`config.mk`:
```
export PLATFORM = ihp-sg13g2
export DESIGN_NAME = alu_issue_stage
export DESIGN_NICKNAME = d
export VERILOG_FILES = /design/src/rtl/alu_issue_stage.sv
export SDC_FILE = /design/constraint.sdc
export NUM_CORES = 1
export LEC_CHECK = 0
export CAP_MARGIN = 5
export CORE_MARGIN = 20
export CORE_UTILIZATION = 60
export CTS_CLUSTER_DIAMETER = 50
export DETAILED_ROUTE_END_ITERATION = 12
export DONT_BUFFER_PORTS = 1
export PLACE_DENSITY = 0.87
export RECOVER_POWER = 100
export SKIP_CTS_REPAIR_TIMING = 1
export SYNTH_ARGS = -nofsm -noshare
export SYNTH_HDL_FRONTEND = slang
export SYNTH_SLANG_ARGS = --single-unit
```
`constraint.sdc`:
```
create_clock -name i_clk -period 1 [get_ports i_clk]
set_input_delay 0.2 -clock i_clk [delete_from_list [all_inputs] [get_ports i_clk]]
set_output_delay 0.2 -clock i_clk [all_outputs]
set_load 0.02 [all_outputs]
```
`src/rtl/alu_issue_stage.sv`:
```
// Issue/collect stage wrapped around the combinational ALU units (subtractor, nand_gate, starting_ones).
// Registers operands and select, waits SETTLE cycles, then captures the muxed unit result and offers it downstream.
`timescale 1ns/1ps
module alu_issue_stage #(
   parameter int WIDTH  = 4,
   parameter int SETTLE = 1,
   parameter int CNTW   = 8
) (
   input  logic             i_clk,
   input  logic             i_rst,
   input  logic             i_cmd_valid,
   output logic             o_cmd_ready,
   input  logic [1:0]       i_cmd_op,
   input  logic [WIDTH-1:0] i_cmd_a,
   input  logic [WIDTH-1:0] i_cmd_b,
   output logic [WIDTH-1:0] o_a,
   output logic [WIDTH-1:0] o_b,
   output logic [1:0]       o_op,
   input  logic [WIDTH-1:0] i_y,
   input  logic             i_overflow,
   input  logic             i_err,
   output logic             o_res_valid,
   input  logic             i_res_ready,
   output logic [WIDTH-1:0] o_res_y,
   output logic             o_res_overflow,
   output logic             o_res_err,
   output logic [1:0]       o_res_op,
   output logic             o_busy,
   input  logic             i_clr_status,
   output logic [CNTW-1:0]  o_ovf_cnt,
   output logic             o_err_sticky
);

   localparam int SCW = (SETTLE < 2) ? 1 : $clog2(SETTLE + 1);
   localparam logic [1:0] OP_RSVD = 2'd3;

   typedef enum logic [1:0] {
      IDLE = 2'd0,
      EXEC = 2'd1,
      RESP = 2'd2
   } state_t;

   state_t           state;
   state_t           state_nxt;
   logic [SCW-1:0]   settle_cnt;
   logic             cmd_acc;
   logic             res_hs;
   logic             capture;
   logic [WIDTH-1:0] cap_y;
   logic             cap_ovf;
   logic             cap_err;
   logic             ovf_event;
   logic             err_event;
   logic [CNTW-1:0]  ovf_cnt_nxt;
   logic             err_sticky_nxt;

   assign o_busy = (state != IDLE);

   // Ready looks through to i_res_ready in RESP so a drained result and a new command share one edge.
   always_comb begin
      state_nxt   = state;
      capture     = 1'b0;
      o_cmd_ready = (state == IDLE) || ((state == RESP) && i_res_ready);
      cmd_acc     = i_cmd_valid && o_cmd_ready;
      res_hs      = o_res_valid && i_res_ready;
      case (state)
         IDLE: begin
            if (cmd_acc) state_nxt = EXEC;
         end
         EXEC: begin
            if (settle_cnt == SCW'(1)) begin
               capture   = 1'b1;
               state_nxt = RESP;
            end
         end
         RESP: begin
            if (res_hs) state_nxt = cmd_acc ? EXEC : IDLE;
         end
         default: state_nxt = IDLE;
      endcase
   end

   always_comb begin
      cap_y   = i_y;
      cap_ovf = i_overflow;
      cap_err = i_err;
      if (o_op == OP_RSVD) begin
         cap_y   = '0;
         cap_ovf = 1'b0;
         cap_err = 1'b1;
      end
   end

   // A clear coinciding with a counting handshake keeps that handshake's event.
   always_comb begin
      ovf_event      = res_hs && o_res_overflow;
      err_event      = res_hs && o_res_err;
      ovf_cnt_nxt    = o_ovf_cnt;
      err_sticky_nxt = o_err_sticky;
      if (i_clr_status) begin
         ovf_cnt_nxt    = ovf_event ? CNTW'(1) : '0;
         err_sticky_nxt = err_event;
      end else begin
         if (ovf_event && (o_ovf_cnt != '1)) ovf_cnt_nxt = o_ovf_cnt + CNTW'(1);
         if (err_event) err_sticky_nxt = 1'b1;
      end
   end

   always_ff @(posedge i_clk) begin
      if (i_rst) begin
         state          <= IDLE;
         settle_cnt     <= '0;
         o_a            <= '0;
         o_b            <= '0;
         o_op           <= '0;
         o_res_valid    <= 1'b0;
         o_res_y        <= '0;
         o_res_overflow <= 1'b0;
         o_res_err      <= 1'b0;
         o_res_op       <= '0;
         o_ovf_cnt      <= '0;
         o_err_sticky   <= 1'b0;
      end else begin
         state <= state_nxt;
         if (cmd_acc) begin
            o_a        <= i_cmd_a;
            o_b        <= i_cmd_b;
            o_op       <= i_cmd_op;
            settle_cnt <= SCW'(SETTLE);
         end else if (state == EXEC) begin
            settle_cnt <= settle_cnt - SCW'(1);
         end
         if (capture) begin
            o_res_valid    <= 1'b1;
            o_res_y        <= cap_y;
            o_res_overflow <= cap_ovf;
            o_res_err      <= cap_err;
            o_res_op       <= o_op;
         end else if (res_hs) begin
            o_res_valid <= 1'b0;
         end
         o_ovf_cnt    <= ovf_cnt_nxt;
         o_err_sticky <= err_sticky_nxt;
      end
   end

endmodule

```
# Word level (Yosys, flattened, before mapping)

Index checks and enable logic that the tools add are counted.

Add/subtract/negate cells: 2
Eq/ne operators: 7
Muxes and demuxes: 19
Reductions and logical operators: 14

Operators by type and width:

| operator                                       | count |
|---|---|
| 2-to-1 mux 8 bit                               | 2 |
| 2-to-1 mux 1 bit                               | 12 |
| nonzero test 2 bit                             | 5 |
| adder 8 x 1 -> 8 bit (second input constant)   | 1 |
| inequality test 8 bit (second input constant)  | 1 |
| logical AND 1 bit                              | 6 |
| 2-to-1 mux 2 bit                               | 3 |
| inequality test 2 bit (second input constant)  | 3 |
| one-hot mux 2 bit (3 select lines)             | 1 |
| == test 2 bit (second input constant)          | 2 |
| 2-to-1 mux 4 bit                               | 1 |
| AND reduction 3 bit                            | 1 |
| == test 2 x 1 -> 1 bit (second input constant) | 1 |
| logical NOT 2 bit                              | 1 |
| logical OR 1 bit                               | 1 |
| subtractor 1 bit (second input constant)       | 1 |

Bits in registers: 31
Input bits: 21
Output and inout port bits: 30
Word-level logic and storage cells: 54

# Depth between registers and ports, before layout

Gate-level depths: netlist of the first run.

Depth in word-level cells: 7
Depth in mapped cells: 5
Gate-level depth less buffers: 4

# Least setup slack after synthesis of the first run

No wires, ideal clock.

Path kind: register to register
Start: register o_ovf_cnt[1]
End: register o_ovf_cnt[6]
Setup time: 0.123 ns
Arrival time: 0.837 ns
Required time: 0.877 ns
Path slack: 0.039 ns
Cell stages (with the launch flop): 5
Path buffers: 0
Clock period less this slack: 0.961 ns
Path through: dfrbpq_1 > nand4_1 > nor3_2 > and4_1 > nor3_1

Longest elaborated chain between the ends: 3
Elaborated cells on any way between the ends: 6
Those cells by class: add/sub: 1; eq/ne: 1; mux: 2; reduce/logical: 2

Ends and longest elaborated chain:

| item                                                                 | RTL line | text |
|---|---|---|
| start, declared                                                      | 30       | `output logic [CNTW-1:0] o_ovf_cnt,` |
| start signal, assigned                                               | 142      | `o_ovf_cnt <= ovf_cnt_nxt;` |
| adder 8 x 1 -> 8 bit / inequality test 8 bit (equally long branches) | 104      | `if (ovf_event && (o_ovf_cnt != '1)) ovf_cnt_nxt = o_ovf_cnt + CNTW'(1);` |
| 2-to-1 mux 8 bit / logical AND 1 bit (equally long branches)         | 104      |  |
| 2-to-1 mux 8 bit / nonzero test 2 bit (equally long branches)        | n/a      |  |

Parallel ways exist; a longest one is shown, timed or not. The select of a mux whose other input is x is not followed.
A chain may end at the register's enable or synchronous reset.

# Final worst setup path of the first run

Start: register o_ovf_cnt[0]
End: register o_ovf_cnt[6]

Same word-level chain as after synthesis.

==> metrics.txt, run 1 <==
GR Overflow Total=0; VDD IR max=roughly 0.013 V; CTS root buf=buf_2; register bit total from synthesis=31; Crit path max-delay family=simple AND/OR/NAND/NOR gates; Diodes inserted=0; Worst Tran Pin Value=between 0.2 and 0.25 ns; clk_skew=0.00613 ns; post-synth cell types=23; Leak Pwr=around 73 nW; unrepaired setup endpoints after global routing=false; Initial Util=between 60% and 70%; Comb power frac=6.7%; # IOs=51; Post-Place Setup Slack=around 0.060 ns; Reg power frac=roughly 75%; Worst EP arrival=1.05 ns; critical path required time=1.10 ns; top cells by area in the synthesized netlist=dfrbpq_1 58%, nand2_1 9.7%, a21oi_1 9.0%, nand3_1 3.1%, nor3_1 3.1%; DR iter-0 viols=71; largest net degree at the start of global routing=26; worst-path cell chain=nand4_1 -> nor3_2 -> and4_1 -> nor3_1; CTS tree=done; first-pass GRT wire length=~8 mm; Final GP Congestion=0.538; number of port buffers=0; layout cell share with drive strength beyond 1=under 10%; biggest area consumer among synthesized cells=dfrbpq_1; Slew HR=between 90% and 100%; mux share of post-synthesis cell area=0%; vias in the first global route=around 1200; Core Box Area=3980 um2; Die Span Y=around 110 um; Routed Antenna Nets=0; DIE WIDTH=around 110 um; Internal=a little under 2 mW; worst path bufs/invs=0; Synth top area share=between 50% and 60%; Period minus WS final=between 0.9 and 1 ns; area share of and/or/nand/nor cells after synthesis=between 20% and 30%; num tapcells=0; period utilisation layout=95.1%; largest family of logic cells by synthesized area=simple AND/OR/NAND/NOR gates; vias per cell=between 5 and 6; FMAX=approximately 1.1 GHz; post-synthesis sequential area ratio=around 58%; Mapped Area=2610 um2; die area=11200 um2; max_cap viols=0; synthesis-to-finish area growth=15.0%; maximum buffer depth of the clock tree=2; status=completed; DRC Markers=0; WS Path Type=register to register; max-slew violation count=0; final setup violation count=0; worst setup margin=just under 0.05 ns; post-DP HPWL=about 4.2 mm; worst skew pair latency=0.22 ns; max-fanout violation count=0; worst stage delay on the critical path=around 0.22 ns; nets=between 200 and 250; antenna violations before repair=0; via count=roughly 1200; Switching Fraction=approximately 18%; Rows=16; Min-Delay Path Class=input pin to register; Pwr per Cell Area=805 nW/um2; XOR/XNOR share of the synthesized area=less than 1%; Net Switching=about 0.43 mW; Crit. End Element=register; Slowest-stage cell, CP=nor3_2; wire per inst=around 25 um; router iterations before antenna repair=4; Clock power frac=a little under a fifth; startpoint types=register; Final Hold Vio Count=0; CTS H-Tree Depth=3; Yosys warnings=1; Syn Area/Cell=16.6 um2; Routed WL=approximately 5 mm; Worst-path clk slew=roughly 0.05 ns; setup TNS=0 ns; gr usage total=6.63%; cts bufs inserted=9; Clock Sinks=31; CP max FO=5; post-synthesis compound-gate area fraction=between 10% and 20%; Syn Inst Count=157
-- path summary, 6_finish.rpt --
| path | start | endpoint | slack, ns | depth (start not counted) |
|---|---|---|---|---|
| setup / recovery | o_ovf_cnt[0] | o_ovf_cnt[6] | 0.05 | 4 |
| hold / removal | i_rst | o_res_overflow | 0.02 | 1 |
| setup reg to reg | o_ovf_cnt[0] | o_ovf_cnt[6] | 0.05 | 4 |
| hold reg to reg | o_ovf_cnt[4] | o_ovf_cnt[4] | 0.36 | 2 |
-- metal layers --
metal   vias up  GRT usage (%)  wire length [um]
Metal5        -              0                17
Metal4        3         0.0442                77
Metal3       30           9.98              2140
Metal2      522           17.5              2890
Metal1      628              -                 -
-- cell usage in the layout, fill, tap and decap left out, drive strengths merged, types with 5 or more instances in the layout --
cell / instances
a21oi: 26
and3: 5
buf: 27
dfrbpq: 31
inv: 6
nand2: 36
nand3: 9
nor2: 9
nor3: 10
tiehi: 31
-- worst register-to-register path, stage by stage (launching register included) --
cell and delay (ns):
dfrbpq_2 0.20, nand4_1 0.18, nor3_2 0.22, and4_1 0.19, nor3_1 0.04
-- through the flow --
stage	power, mW	instance area (um2)	hold WS (ns)	cells	util (%)
finish	2.41	3000	0.0238	208	75.4
global route	2.49	3000	0.0151	208	75.4
CTS	2.42	2980	0.0297	207	75.0
detailed placement	1.99	2900	0.268	197	72.9
global placement	1.98	2900	0.268	197	72.9
floorplan	1.95	2830	0.306	187	-
-- kinds of logic (layout without fill, tap and decap cells) --
logic type,count (synthesis),count (layout)
compound gates,29,29
xor+xnor,1,1
flops,31,31
buf+inv,12,33
simple gates,83,83
other cells,1,31
-- registers in the layout (all words and copies together), names as in the netlist --
signal and cells:
o_a 4, o_b 4, o_err_sticky 1, o_op 2, o_ovf_cnt 8, o_res_err 1, o_res_op 2, o_res_overflow 1
o_res_valid 1, o_res_y 4, settle_cnt 1, state 2
-- synthesized netlist by cell type --
| cell | instances |
|---|---|
| tiehi | 1 |
| and2_1 | 2 |
| o21ai_1 | 1 |
| nand4_1 | 2 |
| a21o_1 | 1 |
| a21oi_1 | 26 |
| nand3_1 | 9 |
| nor3_1 | 9 |
| nor3_2 | 1 |
| and4_1 | 2 |
| xnor2_1 | 1 |
| nand2_1 | 35 |
| nor2_1 | 9 |
| and3_1 | 5 |
| buf_1 | 6 |
| inv_1 | 5 |
| a221oi_1 | 1 |
| nand2b_1 | 3 |
| or2_1 | 2 |
| buf_2 | 1 |
| nand2_2 | 1 |
| nor2b_1 | 3 |
| dfrbpq_1 | 31 |
-- layout make-up --
class / count / area (um2)
Sequential cell: 31 / 1520
Multi-Input combinational cell: 113 / 1010
Fill cell: 181 / 978
Tie cell: 31 / 225
Timing Repair Buffer: 18 / 134
Clock buffer: 9 / 81.6
Inverter: 5 / 27.2
Clock inverter: 1 / 5.44
-- power by group through the flow --
stage | Clock (mW) | Combinational, mW | Sequential (mW)
after floorplan | 0 | 0.122 | 1.83
after global placement | 0 | 0.146 | 1.83
after detailed placement | 0 | 0.153 | 1.83
after CTS | 0.455 | 0.154 | 1.81
after global routing | 0.495 | 0.182 | 1.81
final | 0.443 | 0.162 | 1.81
No activity file was read; power rests on OpenSTA's default activity.
==> run 2: changes to the inputs <==
RECOVER_POWER = 50   (was 100)
==> run 2 against run 1 <==
Sequential share of layout area about the same; utilization about the same; sequential cell count unchanged; largest power group unchanged.
==> metrics.txt, run 2 (synthesis gave the netlist of run 1 again) <==
status=completed; wire length on Metal2=2.89 mm (about the same); synthesis-to-finish area growth=15.1% (about the same); worst skew pair latency=0.22 ns (about the same); Worst-path clk slew=0.05 ns (about the same); cts bufs inserted=9 (unchanged); max layer used=Metal5; max_cap viols=0 (unchanged); DR iter-0 viols=71 (unchanged); layout cell share with drive strength beyond 1=7.69% (+0.48 points); worst stage delay on the critical path=0.22 ns (about the same); CTS tree=done; Largest Register=o_ovf_cnt; Slowest-stage cell, CP=nor3_2; clk_skew=0.00613 ns (+0.0000000200 ns); vias in the first global route=1183 (unchanged); startpoint types=register; Pwr per Cell Area=805 nW/um2 (about the same); Initial Util=65.6% (unchanged); GR Overflow Total=0 (unchanged); num tapcells=0 (unchanged); maximum buffer depth of the clock tree=2 (unchanged); nets=230 (unchanged); fin cells=208 (unchanged); Period minus WS final=0.951 ns (-0.000000100 ns); max-slew violation count=0 (unchanged); WS Path Type=register to register; Rows=16 (unchanged); Routed WL=5.13 mm (about the same); Diodes inserted=0 (unchanged); post-DP HPWL=4.21 mm (unchanged); first-pass GRT wire length=7.86 mm (unchanged); worst-path cell chain=nand4_1 -> nor3_2 -> and4_1 -> nor3_1; WL Metal4=77 um (unchanged); DRC Markers=0 (unchanged); DIE WIDTH=106 um (unchanged); CTS H-Tree Depth=3 (unchanged); Slew HR=90.3% (about the same); Crit. End Element=register; largest net degree at the start of global routing=26 (unchanged); router iterations before antenna repair=4 (unchanged); Final GP Congestion=0.538 (unchanged); HP Start=i_rst; Setup crit start=o_ovf_cnt[0]; CP max FO=5 (unchanged); die area=11200 um2 (unchanged); total power=2.41 mW (about the same); unrepaired setup endpoints after global routing=false; vias per cell=5.69 (about the same); Metal3 routed WL=2.14 mm (about the same); final setup violation count=0 (unchanged); # fillers=180 (-0.55%); WHS=0.0238 ns (-0.00000510 ns); max reg flops=8 (unchanged); period utilisation layout=95.1% (about the same); # IOs=51 (unchanged); setup TNS=0 ns (unchanged); reg2reg start=o_ovf_cnt[0]; Crit path max-delay family=simple AND/OR/NAND/NOR gates; DP Cell Count=197 (unchanged); critical path required time=1.10 ns (about the same); Worst EP arrival=1.05 ns (about the same); max-fanout violation count=0 (unchanged); worst path bufs/invs=0 (unchanged); Final Hold Vio Count=0 (unchanged); via count=1184 (+0.085%); VDD IR max=0.0134 V (about the same); antenna violations before repair=0 (unchanged); FMAX=1.05 GHz (unchanged); Leak Pwr=72.6 nW (+0.11%); most frequent cells in the layout=35 x nand2_1, 31 x tiehi, 30 x dfrbpq_1, 26 x a21oi_1, 16 x buf_1; gr usage total=6.63% (unchanged); Worst Tran Pin Value=0.243 ns (-0.00000286 ns); Clock Sinks=31 (unchanged); Min-Delay Path Class=input pin to register; CTS root buf=buf_2; wire per inst=24.7 um (about the same); Die Span Y=106 um (unchanged); commonest non-fill, non-tap cell in the layout=nand2_1; Core Box Area=3980 um2 (unchanged); number of port buffers=0 (unchanged); Routed Antenna Nets=0 (unchanged)
==> run 2: cell types whose count changed in the layout (fill, tap and decap cells not counted) <==
| cell | change |
|---|---|
| and2_2 | +1 |
| and2_1 | -1 |
==> run 2: report_power, final <==
part | switching, mW | internal (mW) | total, mW
clock network | 0.264 | 0.179 | 0.443
registers | 0.0570 | 1.75 | 1.81
logic | 0.106 | 0.0569 | 0.163
total | 0.427 | 1.99 | 2.41
==> run 2: through the flow <==
stage	instance area (um2)	util (%)	setup WS, ns
2_1_floorplan	2830	-	0.0393
3_3_place_gp	2900	72.9	0.116
3_5_place_dp	2900	72.9	0.0599
5_1_grt	3000	75.5	0.00339
6_report	3000	75.5	0.0492
4_1_cts	2980	75.0	0.0388
==> run 2: final timing paths <==
path	endpoint	slack [ns]	depth (start not counted)
setup / recovery	o_ovf_cnt[6]	0.05	4
hold / removal	o_res_overflow	0.02	1
setup reg to reg	o_ovf_cnt[6]	0.05	4
hold reg to reg	o_ovf_cnt[4]	0.36	2
==> run 2: worst reg2reg max path, stage by stage (launching register included) <==
cell and delay (ns):
dfrbpq_2 0.20, nand4_1 0.18, nor3_2 0.22, and4_1 0.19, nor3_1 0.04
==> run 2: final cells by class <==
type	instances	area, um2	area share (%)
timing repair buffer	18	134	4.47
clock buffer	9	81.6	2.72
tie	31	225	7.50
sequential	31	1520	50.7
clock inverter	1	5.44	0.181
inverter	5	27.2	0.907
multi-input combinational	113	1010	33.6
==> run 2: layer usage <==
metal / up-vias / GRT usage, %
Metal5: - / 0
Metal4: 3 / 0.0442
Metal3: 30 / 9.98
Metal2: 523 / 17.5
Metal1: 628 / -
